[src/rtl/seg_count_display.sv]
// -----------------------------------------------------------------------------
// seg_count_display
//
// Purpose:
//   Consumes one-cycle clean inc/dec/clr pulses from the debouncers and keeps
//   a 4-digit BCD counter (0000-9999, wrapping both ways). The counter value
//   is time-multiplexed onto a common-anode 4-digit seven-segment display.
//
// Parameters:
//   SCAN_DIV  clk cycles each digit stays active (>= 2)
//   SCAN_W    width of the scan prescaler; 2**SCAN_W must be >= SCAN_DIV
//
// Ports:
//   clk        in   system clock, rising edge
//   reset      in   synchronous, active-high; overrides every other input
//   inc        in   one-cycle pulse, count + 1
//   dec        in   one-cycle pulse, count - 1
//   clr        in   one-cycle pulse, count := 0000 (highest priority)
//   count_bcd  out  registered count {d3,d2,d1,d0}, d0 = ones
//   an         out  active-low digit enables, exactly one bit low, an[0] = ones
//   seg        out  active-low segments {g,f,e,d,c,b,a}
//   dp         out  active-low decimal point, always off
//
// Build option:
//   SEG_LEADING_ZERO_BLANK_EN  when defined, digits above the most-significant
//                              nonzero digit are blanked (digit 0 never is).
//                              Scan timing and count_bcd are unaffected.
// -----------------------------------------------------------------------------
module seg_count_display #(
    parameter int SCAN_DIV = 50000,
    parameter int SCAN_W   = 16
) (
    input  logic        clk,
    input  logic        reset,
    input  logic        inc,
    input  logic        dec,
    input  logic        clr,
    output logic [15:0] count_bcd,
    output logic [3:0]  an,
    output logic [6:0]  seg,
    output logic        dp
);

    localparam logic [6:0] SEG_BLANK = 7'b1111111;
    localparam logic [6:0] SEG_ZERO  = 7'b1000000;

    // BCD increment with ripple carry; 9999 wraps to 0000. Any digit that is
    // somehow above 9 is folded back to 0 so no digit can stay illegal.
    function automatic logic [15:0] bcd_inc(input logic [15:0] v);
        logic [15:0] r;
        logic        carry;
        r     = v;
        carry = 1'b1;
        for (int i = 0; i < 4; i++) begin
            if (carry) begin
                if (v[4*i +: 4] >= 4'd9) begin
                    r[4*i +: 4] = 4'd0;
                    carry       = 1'b1;
                end else begin
                    r[4*i +: 4] = v[4*i +: 4] + 4'd1;
                    carry       = 1'b0;
                end
            end
        end
        return r;
    endfunction

    // BCD decrement with ripple borrow; 0000 wraps to 9999.
    function automatic logic [15:0] bcd_dec(input logic [15:0] v);
        logic [15:0] r;
        logic        borrow;
        r      = v;
        borrow = 1'b1;
        for (int i = 0; i < 4; i++) begin
            if (borrow) begin
                if (v[4*i +: 4] == 4'd0) begin
                    r[4*i +: 4] = 4'd9;
                    borrow      = 1'b1;
                end else if (v[4*i +: 4] > 4'd9) begin
                    r[4*i +: 4] = 4'd9;
                    borrow      = 1'b0;
                end else begin
                    r[4*i +: 4] = v[4*i +: 4] - 4'd1;
                    borrow      = 1'b0;
                end
            end
        end
        return r;
    endfunction

    // Active-low glyphs {g..a}; non-BCD nibbles show a dash.
    function automatic logic [6:0] glyph(input logic [3:0] d);
        logic [6:0] s;
        case (d)
            4'd0:    s = 7'b1000000;
            4'd1:    s = 7'b1111001;
            4'd2:    s = 7'b0100100;
            4'd3:    s = 7'b0110000;
            4'd4:    s = 7'b0011001;
            4'd5:    s = 7'b0010010;
            4'd6:    s = 7'b0000010;
            4'd7:    s = 7'b1111000;
            4'd8:    s = 7'b0000000;
            4'd9:    s = 7'b0010000;
            default: s = 7'b0111111;
        endcase
        return s;
    endfunction

    logic [15:0]       count_q, count_d;
    logic [SCAN_W-1:0] scan_q,  scan_d;
    logic [1:0]        digit_q, digit_d;
    logic [3:0]        an_q,    an_d;
    logic [6:0]        seg_q,   seg_d;
    logic              scan_wrap;
    logic [3:0]        cur_nibble;
    logic              blank;

    // Counter: clr wins; inc and dec together cancel.
    always_comb begin
        count_d = count_q;
        if (clr) begin
            count_d = 16'h0000;
        end else if (inc && !dec) begin
            count_d = bcd_inc(count_q);
        end else if (dec && !inc) begin
            count_d = bcd_dec(count_q);
        end
    end

    // Scan engine: prescaler wrap advances the digit index 0..3.
    always_comb begin
        scan_wrap = (scan_q == SCAN_W'(SCAN_DIV - 1));
        scan_d    = scan_wrap ? '0 : scan_q + 1'b1;
        digit_d   = scan_wrap ? digit_q + 2'd1 : digit_q;
    end

    // Output stage: decode the current digit index and count nibble.
    always_comb begin
        cur_nibble = count_q[{digit_q, 2'b00} +: 4];
        blank      = 1'b0;
`ifdef SEG_LEADING_ZERO_BLANK_EN
        // A digit is a leading zero when it and every digit above it is zero.
        case (digit_q)
            2'd1:    blank = (count_q[15:4]  == 12'h000);
            2'd2:    blank = (count_q[15:8]  == 8'h00);
            2'd3:    blank = (count_q[15:12] == 4'h0);
            default: blank = 1'b0;
        endcase
`endif
        an_d  = ~(4'b0001 << digit_q);
        seg_d = blank ? SEG_BLANK : glyph(cur_nibble);
    end

    always_ff @(posedge clk) begin
        if (reset) begin
            count_q <= 16'h0000;
            scan_q  <= '0;
            digit_q <= 2'd0;
            an_q    <= 4'b1110;
            seg_q   <= SEG_ZERO;
        end else begin
            count_q <= count_d;
            scan_q  <= scan_d;
            digit_q <= digit_d;
            an_q    <= an_d;
            seg_q   <= seg_d;
        end
    end

    assign count_bcd = count_q;
    assign an        = an_q;
    assign seg       = seg_q;
    assign dp        = 1'b1;

endmodule

[config.mk]
export PLATFORM = asap7
export DESIGN_NAME = seg_count_display
export DESIGN_NICKNAME = d
export VERILOG_FILES = /design/src/rtl/seg_count_display.sv
export SDC_FILE = /design/constraint.sdc
export NUM_CORES = 1
export LEC_CHECK = 0
export BUFFER_PORTS_ARGS = -buffer_cell BUFx4_ASAP7_75t_R
export CAP_MARGIN = 30
export CORE_ASPECT_RATIO = 1.1
export CORE_UTILIZATION = 46
export CORNER = BC
export DETAILED_ROUTE_END_ITERATION = 10
export PLACE_DENSITY = 0.73
export SLEW_MARGIN = 20
export SYNTH_ARGS = -nofsm -noshare
export SYNTH_HDL_FRONTEND = slang
export SYNTH_SLANG_ARGS = --single-unit
export TNS_END_PERCENT = 50
[constraint.sdc]
# times in ps, capacitances in fF
create_clock -name clk -period 260 [get_ports clk]
set_input_delay 26 -clock clk [delete_from_list [all_inputs] [get_ports clk]]
set_output_delay 26 -clock clk [all_outputs]
set_load 10 [all_outputs]
* Yosys cells after proc, flatten, opt, wreduce, memory -nomap -nowiden
Memories as Yosys holds them, arrays and structs flattened. A register that Yosys moved wholly into a read port is not among the register bits.
Index checks and enable logic that the tools add are counted.
** Storage, ports and cells
- Register bits after elaboration :: 38
- Bits in latches :: 0
- Memory bits (writable) :: 0
- Memory bits (read-only) :: 112
- Input bits :: 5
- Output and inout port bits :: 28
- Logic and storage cells :: 95
- Memories kept :: 1
** Memories
- (no name shown) :: words 16, bits a word 7, read ports 1, clocked after Yosys merged registers in 1, write ports 0, line 94 : case (d)
** Cells by class
- $add $sub $neg :: 10
- $mul :: 0
- Divide/modulo/power cells :: 0
- $lt $le $gt $ge :: 8
- Equality and inequality tests :: 4
- Shifts and indexed selects :: 2
- Mux-type cells :: 45
- Bitwise operators :: 1
- Reduce and logical (&&, ||, !) cells :: 17
** Operator list (count)
- $mux W4 :: 18
- $mux W16 :: 2
- $mux W1 :: 25
- $add A16 B1 Y16 const B :: 1
- $add A4 B1 Y4 const B :: 4
- $eq A16 B16 Y1 const B :: 1
- $ge A4 B4 Y1 const B :: 4
- $gt A4 B4 Y1 const B :: 4
- $logic_not A4 Y1 :: 4
- $shiftx A16 B5 Y4 :: 1
- $sub A4 B1 Y4 const B :: 4
- $reduce_and A3 Y1 :: 3
- $reduce_bool A2 Y1 :: 4
- $ne A2 B1 Y1 const B :: 3
- $not A4 Y4 :: 1
- $reduce_or A2 Y1 :: 2
- $shl A1 B2 Y4 const A :: 1
- $add A2 B1 Y2 const B :: 1
- $logic_and A1 B1 Y1 :: 2
- $logic_not A1 Y1 :: 2

* Longest topological paths before layout
Gate-level depths: netlist (run 1).
- Depth in word-level cells :: 16
- Depth in mapped cells :: 7
- Gate-level depth less buffers :: 5

* Worst setup path after synthesis (run 1)
Ideal clock, no wire load.
- Path type :: register to register
- From :: reg scan_q[0]
- To :: reg scan_q[15]
- Setup time :: 14.9 ps
- Data arrival time :: 210.1 ps
- Data required time :: 245.1 ps
- Slack :: 35.0 ps
- Cell stages (with the launch flop) :: 6
- Buffers on the path :: 0
- Period minus slack after synthesis :: 225.0 ps
- Path through :: DFFHQNx1 > OR5x1 > OR5x2 > OR5x1 > XOR2x2 > AND2x4
** On the way
- Longest elaborated chain between the ends :: 2
- Elaborated cells between the ends (all ways) :: 3
- Classes of those cells :: add/sub: 1; eq/ne: 1; reduce/logical: 1
** RTL lines
- start, declared :: line 111 : logic [SCAN_W-1:0] scan_q, scan_d;
- start signal, assigned :: line 164 : scan_q <= scan_d;
- branches (longest 2 deep; another with $add A16 B1 Y16)
Several ways; the timed one is not identified.
A chain may end at the register's enable or synchronous reset.

* Final worst setup path (run 1)
Ends and elaborated chain as after synthesis.

==> impl_metrics.json, run 1 <==
{
  "finalHoldViolCount": 0,
  "cts_root_buf": "BUFx2",
  "dp_slack_ps": 27.14,
  "peakVddDrop_uv": 3188,
  "cts.clk_slew.worst_paths_ps": 32,
  "synthCells": 361,
  "grt_pass1_vias": 2904,
  "async_flop_share_pct": 0,
  "grt_overflow": 0,
  "syn_to_final_growth_pct": 9.888,
  "synth_ff_type": "DFFHQNx1",
  "worst_pin_slew_ps": 89.36,
  "cts_max_path_buffers": 2,
  "critPathArrivalTime_ps": 267,
  "min_path_type": "input pin to flip-flop",
  "reg2reg_from": "scan_q[0]$_SDFF_PP0_",
  "cts_setup_buffers": 0,
  "cts.hold.buffers_added": 1,
  "crit_required_ps": 297,
  "post_cts_resize_count": 0,
  "port_buffers": 31,
  "grt_start_max_net_pins": 19,
  "fp.dieH_um": 12.15,
  "cts_sinks": 45,
  "route.m4.wl_um": 56,
  "finClkSkew_ps": 5.745,
  "setup_viol": 0,
  "cp-start-kind": "flip-flop",
  "rsz0062_at_grt": "false",
  "whs_endpoint": "seg[4]$_SDFF_PP0_",
  "synthTopCellsByCount": "DFFHQNx1 (45), INVx1 (44), AND3x1 (33), NAND2x1 (32), BUFx2 (29)",
  "max_clock_freq_ghz": 4.334,
  "p_per_area_mw_per_mm2": 11120,
  "yosys.area.top_type": "DFFHQNx1",
  "r2r_end": "scan_q[15]$_SDFF_PP0_",
  "ant_nets": 0,
  "clkLatencyLatePin_ps": 44,
  "finalNetCount": 380,
  "p_int_w": 0.0003549,
  "status": "complete, no violations",
  "leakage_nw": 31.77,
  "nFillCells": 471,
  "vias": 3129,
  "min_path_cells": 3,
  "yosys_register_bits": 45,
  "dp_hpwl_um": 569.4,
  "maxCapViolations": 0,
  "cts_tree": "built",
  "ios": 33,
  "ys_seq_area_share_pct": 30.48,
  "drt_iter0_drc": 96,
  "syn-cell-area_sq_um": 43.06,
  "vias_per_cell": 6.953,
  "yosysWarnings": 1,
  "grt_pass1_wl_um": 1279,
  "chipWidth_um": 11.22,
  "synthDistinctLibCells": 37,
  "syn_nets": 366,
  "rows": 37,
  "crit_path_end_kind": "flip-flop",
  "initial_core_util_pct": 46.95,
  "cts_buffers": 5,
  "cp_max_fo": 5,
  "slew_viol_final": 0,
  "synth_compound_area_share_pct": 25.74,
  "antenna-diode-count": 0,
  "post_synth_xor_area_fraction_pct": 3.725,
  "htreeDepth": 2,
  "synth_area_leaders": "DFFHQNx1 (30%), OA211x2 (7.6%), AND3x1 (6.7%)",
  "dieArea_sq_um": 136.3,
  "drcViolationCount": 0,
  "synth-simple-area-share_pct": 30.24,
  "synth.most_common_cell": "DFFHQNx1",
  "hp-start": "reset",
  "switchingPower_w": 0.0001712,
  "place_congestion": 0.5367,
  "synth_top_area_share_pct": 30.48,
  "layout_min_cycle_time_ps": 230.7,
  "fin_tns_setup_ps": 0,
  "worstSetupPathType": "flip-flop to flip-flop",
  "drt-m2-wl_um": 305,
  "slew_headroom_pct": 72.07,
  "wirelength_um": 781,
  "synthAdderAreaFrac_pct": 0,
  "p_seq_share_pct": 53.1,
  "switching_share_pct": 32.54,
  "synth_comb_area_leader": "simple AND/OR/NAND/NOR gates",
  "m3_length_um": 406,
  "avgRoutedWirePerCell_um": 1.736,
  "comb_power_share_pct": 22.0,
  "layout_setup_ws_ps": 29.28,
  "power_frac_clock_pct": 24.9,
  "synth.avg_cell_area_sq_um": 0.1193,
  "first_pass_iters": 4,
  "timing.reg2reg.setup_slack_ps": 29,
  "drive_above_1_share_pct": 36.44,
  "post-route-period-util_pct": 88.74,
  "grt.total_usage_pct": 6.988,
  "r2r_cells": 5,
  "top_layer": "M5",
  "core_area_sq_um": 91.71
}
[sequential cells by signal (all words and copies together), names as in the netlist]
register	cells
an	4
count_bcd	16
digit_q	2
scan_q	16
seg	7
[per-layer routing]
layer,up-vias,track usage [%]
M1,1284,-
M2,1708,14.66
M3,121,15.19
M4,16,2.303
M5,0,1.597
M6,0,0
M7,-,0
[final cells by class]
cell class / count / area [sq um] / area share, %
Clock buffer: 5 / 0.3645 / 0.7704
Timing Repair Buffer: 37 / 3.674 / 7.766
Tap cell: 74 / 2.158 / 4.561
Inverter: 45 / 1.983 / 4.191
Tie cell: 1 / 0.04374 / 0.09245
Clock inverter: 3 / 0.2624 / 0.5547
Sequential cell: 45 / 13.12 / 27.73
Multi-Input combinational cell: 240 / 25.70 / 54.33
[placed cells by master, fill, tap and decap left out, drive strengths merged, types with 3 or more instances in the layout]
cell type  synthesis  layout
AND2              19      19
OAI21              7       7
AOI21              6       6
OA211             28      28
DFFHQN            45      45
NOR2               8       8
AOI211             4       4
AO221              3       3
OR3               18      18
INV               45      48
XNOR2              6       6
OR2                9       9
AO32               5       5
AO21              14      14
BUF               30      42
AND3              33      33
OA31               3       3
OR5                7       7
OR4                9       9
OA21              13      13
NAND2             32      32
XOR2               4       4
[stage by stage]
step	instance area, sq um	utilization [%]	hold WS (ps)	power (W)	instances
2_1_floorplan	43.05	-	39.21	0.0003900	361
3_3_place_gp	46.61	50.83	43.04	0.0004033	441
3_5_place_dp	46.61	50.83	42.97	0.0004044	441
4_1_cts	47.31	51.59	7.047	0.0005285	450
5_1_grt	47.31	51.59	6.470	0.0005394	450
6_report	47.31	51.59	8.110	0.0005261	450
[worst max-delay path: stages (launching register included)]
cell and delay [ps]:
DFFHQNx1 53, OR5x1 45, OR5x2 48, OR5x1 38
XOR2x2 27, AND2x4 13
[how the worst max path moves through the flow]
stage / from / endpoint / slack (ps) / depth (start not counted)
final: scan_q[0]$_SDFF_PP0_ / scan_q[15]$_SDFF_PP0_ / 29 / 5
after CTS: scan_q[0]$_SDFF_PP0_ / scan_q[15]$_SDFF_PP0_ / 29 / 5
after floorplan: scan_q[0]$_SDFF_PP0_ / scan_q[15]$_SDFF_PP0_ / 35 / 5
after global routing: scan_q[0]$_SDFF_PP0_ / scan_q[15]$_SDFF_PP0_ / 24 / 5
after global placement: scan_q[0]$_SDFF_PP0_ / scan_q[15]$_SDFF_PP0_ / 31 / 5
after detailed placement: scan_q[0]$_SDFF_PP0_ / scan_q[15]$_SDFF_PP0_ / 27 / 5
[power by group through the flow]
stage,registers (W),logic [W],clock network (W)
4_1_cts,0.000279,0.000116,0.000134
6_report,0.000279,0.000116,0.000131
5_1_grt,0.000280,0.000120,0.000139
2_1_floorplan,0.000283,0.000107,0
3_3_place_gp,0.000289,0.000114,0
3_5_place_dp,0.000289,0.000115,0
[cells by family after synthesis]
group	Yosys count
simple gates	140
compound gates	90
buf+inv	75
flops	45
xor+xnor	10
other cells	1
Note: power is estimated with default switching activity, not from simulation.
==> inputs of run 2 (changes only) <==
- CAP_MARGIN: 30 -> not set
- MAX_ROUTING_LAYER: not set -> M5
==> impl_metrics.json, run 2 (synthesis gave the netlist of run 1 again) <==
{
  "worst-path-stages": 5,
  "dp_hpwl_um": 573.9,
  "slew_viol_final": 0,
  "worstSetupEndpoint": "scan_q[15]$_SDFF_PP0_",
  "r2r_cells": 5,
  "finClkSkew_ps": 5.050,
  "chipWidth_um": 11.22,
  "ant_nets": 0,
  "place_congestion": 0.5776,
  "rsz0062_at_grt": "false",
  "slew_headroom_pct": 72.56,
  "finalHoldViolCount": 0,
  "worst_pin_slew_ps": 87.82,
  "grt_overflow": 0,
  "cp_slowest_stage_delay_ps": 53,
  "cp_max_fo": 5,
  "critPathArrivalTime_ps": 267,
  "maxCapViolations": 0,
  "hp-start": "reset",
  "r2r_end": "scan_q[15]$_SDFF_PP0_",
  "initial_core_util_pct": 46.95,
  "crit_top_cell": "OR5x1",
  "totalPowerFinal_w": 0.0006205,
  "crit_family": "simple AND/OR/NAND/NOR gates",
  "reg2reg_from": "scan_q[0]$_SDFF_PP0_",
  "post-route-period-util_pct": 89.15,
  "final_cell_mix": "DFFHQNx1 (45), INVx1 (44), AND3x1 (33), NAND2x1 (32), BUFx4 (31)",
  "ios": 33,
  "drt-m2-wl_um": 317,
  "comb_power_share_pct": 18.6,
  "wirelength_um": 783,
  "htreeDepth": 2,
  "top_layer": "M5",
  "setup_viol": 0,
  "cts_max_path_buffers": 2,
  "cts_sinks": 45,
  "p_per_area_mw_per_mm2": 12930,
  "layout_setup_ws_ps": 28.22,
  "finalNetCount": 380,
  "first_pass_iters": 4,
  "max_clock_freq_ghz": 4.314,
  "drive_above_1_share_pct": 36.44,
  "holdWs_ps": 9.007,
  "power_frac_clock_pct": 36.4,
  "grt.total_usage_pct": 9.283,
  "crit_required_ps": 295,
  "syn_to_final_growth_pct": 11.48,
  "clkLatencyLatePin_ps": 42,
  "timing.reg2reg.setup_slack_ps": 28,
  "switchingPower_w": 0.0001670,
  "cts.clk_slew.worst_paths_ps": 31,
  "vias": 3128,
  "vias_per_cell": 6.951,
  "grt_pass1_vias": 2965,
  "worstSetupPathType": "flip-flop to flip-flop",
  "cts_tree": "built",
  "drcViolationCount": 0,
  "seqCellArea_sq_um": 13.12,
  "crit_slowest_cell": "DFFHQNx1",
  "switching_share_pct": 26.91,
  "critPathBufInv": 0,
  "final_common_cell": "DFFHQNx1",
  "crit_start": "scan_q[0]$_SDFF_PP0_",
  "dp_slack_ps": 27.10,
  "route.m4.wl_um": 53,
  "grt_pass1_wl_um": 1308,
  "fp.dieH_um": 12.15,
  "dieArea_sq_um": 136.3,
  "core_area_sq_um": 91.71,
  "grt_start_max_net_pins": 19,
  "leakage_nw": 32.53,
  "nFillCells": 490,
  "m3_length_um": 398,
  "rows": 37,
  "min_path_type": "input pin to flip-flop",
  "p_int_w": 0.0004535,
  "status": "complete, no violations",
  "cts_setup_buffers": 0,
  "avgRoutedWirePerCell_um": 1.740,
  "p_seq_share_pct": 45.0,
  "crit_path_end_kind": "flip-flop",
  "finish.utilization_pct": 52.34,
  "drt_iter0_drc": 87,
  "cts_root_buf": "BUFx2",
  "port_buffers": 31,
  "cp-start-kind": "flip-flop",
  "antenna-diode-count": 0,
  "peakVddDrop_uv": 4563,
  "cts_buffers": 5,
  "multi_input_area_sq_um": 25.70,
  "layout_min_cycle_time_ps": 231.8,
  "fin_tns_setup_ps": 0,
  "cp_cell_sequence": "OR5x1, OR5x2, OR5x1, XOR2x2, AND2x4"
}
==> run 2: cell types whose count changed in the layout (fill, tap and decap cells not counted), sizes merged <==
cell	change
BUF	+3
INV	-3
==> run 2: repair_timing <==
item                                   4_1_cts  5_1_grt
endpoints found under the hold margin        1        0
hold buffers                                 1        0
gates resized for setup                      0        0
==> run 2: tightest hold or removal path, cell delays in order <==
cell and delay, ps:
BUFx2 10, BUFx4 20, AOI21x1 7
==> run 2: worst min-delay path by stage <==
stage | endpoint | slack (ps) | cells past startpoint
2_1_floorplan | seg[4]$_SDFF_PP0_ | 39 | 2
3_3_place_gp | seg[4]$_SDFF_PP0_ | 43 | 2
3_5_place_dp | seg[4]$_SDFF_PP0_ | 43 | 2
4_1_cts | seg[4]$_SDFF_PP0_ | 8 | 3
5_1_grt | seg[4]$_SDFF_PP0_ | 8 | 3
6_report | seg[4]$_SDFF_PP0_ | 9 | 3
==> run 2: layer usage <==
layer	up-vias	GRT usage [%]
M7	-	-
M6	0	-
M5	0	1.537
M4	19	1.855
M3	118	15.19
M2	1707	15.85
M1	1284	-
==> run 2: metrics by stage <==
step,cell area (sq um),std cells
6_report,48.00,450
5_1_grt,48.00,450
4_1_cts,48.00,450
3_5_place_dp,46.61,441
3_3_place_gp,46.61,441
2_1_floorplan,43.05,361
==> run 2: layout make-up <==
type,count,share of cell area (%)
multi-input cells,240,53.55
flip-flops and latches,45,27.34
repair buffers,37,7.655
well taps,74,4.496
inverters,45,4.131
clock buffers,8,2.734
tie cells,1,0.09113
==> run 2: power by group through the flow <==
stage	clock network, W	registers [W]	logic (W)
3_3_place_gp	0	0.000289	0.000114
2_1_floorplan	0	0.000283	0.000107
6_report	0.000226	0.000279	0.000115
5_1_grt	0.000235	0.000280	0.000120
4_1_cts	0.000227	0.000279	0.000116
3_5_place_dp	0	0.000290	0.000115
==> inputs of run 3 (changes only) <==
==> constraint.sdc (replaced) <==
# times in ps, capacitances in fF
create_clock -name clk -period 260 [get_ports clk]
set_input_delay 39 -clock clk [delete_from_list [all_inputs] [get_ports clk]]
set_output_delay 39 -clock clk [all_outputs]
set_load 10 [all_outputs]
==> impl_metrics.json, run 3 (synthesis gave the netlist of run 1 again) <==
{
  "status": "complete, no violations",
  "crit_required_ps": 296,
  "wirelength_um": 774,
  "maxCapViolations": 0,
  "antenna-diode-count": 0,
  "cts_sinks": 45,
  "htreeDepth": 2,
  "multi_input_area_sq_um": 25.70,
  "m2_usage_pct": 15.22,
  "worst_pin_slew_ps": 86.73,
  "grt_start_max_net_pins": 19,
  "ios": 33,
  "fp.dieH_um": 12.15,
  "slew_headroom_pct": 72.90,
  "cp-start-kind": "flip-flop",
  "drive_above_1_share_pct": 36.60,
  "finClkSkew_ps": 5.288,
  "holdWs_ps": 8.919,
  "cp_max_fo": 5,
  "critPathArrivalTime_ps": 266,
  "grt_pass1_wl_um": 1267,
  "final_common_cell": "DFFHQNx1",
  "dp_hpwl_um": 574.5,
  "min_path_cells": 2,
  "post_cts_resize_count": 0,
  "final_cell_mix": "DFFHQNx1 (45), INVx1 (44), AND3x1 (33), NAND2x1 (32), BUFx4 (31)",
  "cts_root_buf": "BUFx2",
  "grt_overflow": 0,
  "drcViolationCount": 0,
  "max_clock_freq_ghz": 4.347,
  "ant_nets": 0,
  "cts_tree": "built",
  "avgRoutedWirePerCell_um": 1.716,
  "timing.reg2reg.setup_slack_ps": 30,
  "nFillCells": 478,
  "vias": 3136,
  "reg2reg_from": "scan_q[0]$_SDFF_PP0_",
  "r2r_cells": 5,
  "drt_iter0_drc": 55,
  "rsz0062_at_grt": "false",
  "rows": 37,
  "initial_core_util_pct": 46.95,
  "cts_setup_buffers": 0,
  "layout_min_cycle_time_ps": 230.0,
  "p_per_area_mw_per_mm2": 12490,
  "vias_per_cell": 6.953,
  "hp-start": "reset",
  "whs_endpoint": "seg[4]$_SDFF_PP0_",
  "min_path_type": "input pin to flip-flop",
  "grt_pass1_vias": 2909,
  "setup_viol": 0,
  "cts_max_path_buffers": 2,
  "r2r_end": "scan_q[15]$_SDFF_PP0_",
  "peakVddDrop_uv": 3795,
  "switchingPower_w": 0.0001709,
  "grt-busiest-layer": "M2",
  "syn_to_final_growth_pct": 11.34,
  "leakage_nw": 32.54,
  "switching_share_pct": 28.53,
  "seqCellArea_sq_um": 13.12,
  "port_buffers": 31,
  "totalPowerFinal_w": 0.0005989,
  "dieArea_sq_um": 136.3,
  "chipWidth_um": 11.22,
  "fin_tns_setup_ps": 0,
  "use_m3_pct": 14.90,
  "power_frac_clock_pct": 34.0,
  "use_m4_pct": 1.555,
  "first_pass_iters": 4,
  "slew_viol_final": 0,
  "worstSetupPathType": "flip-flop to flip-flop",
  "p_seq_share_pct": 46.6,
  "finalNetCount": 381,
  "cts.clk_slew.worst_paths_ps": 32,
  "grt.total_usage_pct": 8.999,
  "cts_buffers": 5,
  "place_congestion": 0.5807,
  "cts.hold.buffers_added": 0,
  "p_int_w": 0.0004280,
  "crit_path_end_kind": "flip-flop",
  "comb_power_share_pct": 19.3,
  "core_area_sq_um": 91.71,
  "post-route-period-util_pct": 88.48,
  "clkLatencyLatePin_ps": 43,
  "finalHoldViolCount": 0
}
==> run 3: changes by cell type in the layout (fill, tap and decap cells not counted) <==
cell    previous run  this run
BUFx2              7         5
INVx6              0         1
BUFx24             2         1
BUFx12             0         1
BUFx3              5         7
==> run 3: metal layers <==
metal	wire length (um)	vias up
M7	0	-
M2	291	1702
M6	0	0
M3	412	133
M1	-	1286
M4	56	15
M5	13	0
==> run 3: layout make-up <==
| type | count | area share [%] |
|---|---|---|
| clock inverters | 1 | 0.2433 |
| repair buffers | 38 | 7.877 |
| inverters | 45 | 4.136 |
| multi-input cells | 240 | 53.62 |
| well taps | 74 | 4.501 |
| tie cells | 1 | 0.09124 |
| clock buffers | 7 | 2.159 |
| flip-flops and latches | 45 | 27.37 |
==> run 3: worst max-delay path by stage <==
stage | start | endpoint | cells after the start
after CTS | scan_q[0]$_SDFF_PP0_ | scan_q[15]$_SDFF_PP0_ | 5
after detailed placement | scan_q[0]$_SDFF_PP0_ | scan_q[15]$_SDFF_PP0_ | 5
after global routing | scan_q[0]$_SDFF_PP0_ | scan_q[15]$_SDFF_PP0_ | 5
after floorplan | scan_q[0]$_SDFF_PP0_ | scan_q[15]$_SDFF_PP0_ | 5
after global placement | scan_q[0]$_SDFF_PP0_ | scan_q[15]$_SDFF_PP0_ | 5
final | scan_q[0]$_SDFF_PP0_ | scan_q[15]$_SDFF_PP0_ | 5
==> run 3: power groups by stage <==
stage | Combinational (W) | Sequential (W) | Clock, W
2_1_floorplan | 0.000107 | 0.000283 | 0
3_3_place_gp | 0.000115 | 0.000289 | 0
3_5_place_dp | 0.000115 | 0.000289 | 0
4_1_cts | 0.000116 | 0.000279 | 0.000207
5_1_grt | 0.000120 | 0.000280 | 0.000213
6_report | 0.000116 | 0.000279 | 0.000204
==> run 3: through the flow <==
| step | utilization, % | std cells | area (sq um) | worst slack, ps |
|---|---|---|---|---|
| floorplan | - | 361 | 43.05 | 34.96 |
| global placement | 51.02 | 443 | 46.79 | 31.46 |
| detailed placement | 51.02 | 443 | 46.79 | 29.21 |
| CTS | 52.27 | 451 | 47.94 | 31.17 |
| global route | 52.27 | 451 | 47.94 | 25.91 |
| finish | 52.27 | 451 | 47.94 | 29.96 |
==> run 3: worst max-delay path: stages, from the launching register on <==
cell	delay, ps
DFFHQNx1	53
OR5x1	44
OR5x2	47
OR5x1	38
XOR2x2	27
AND2x4	13
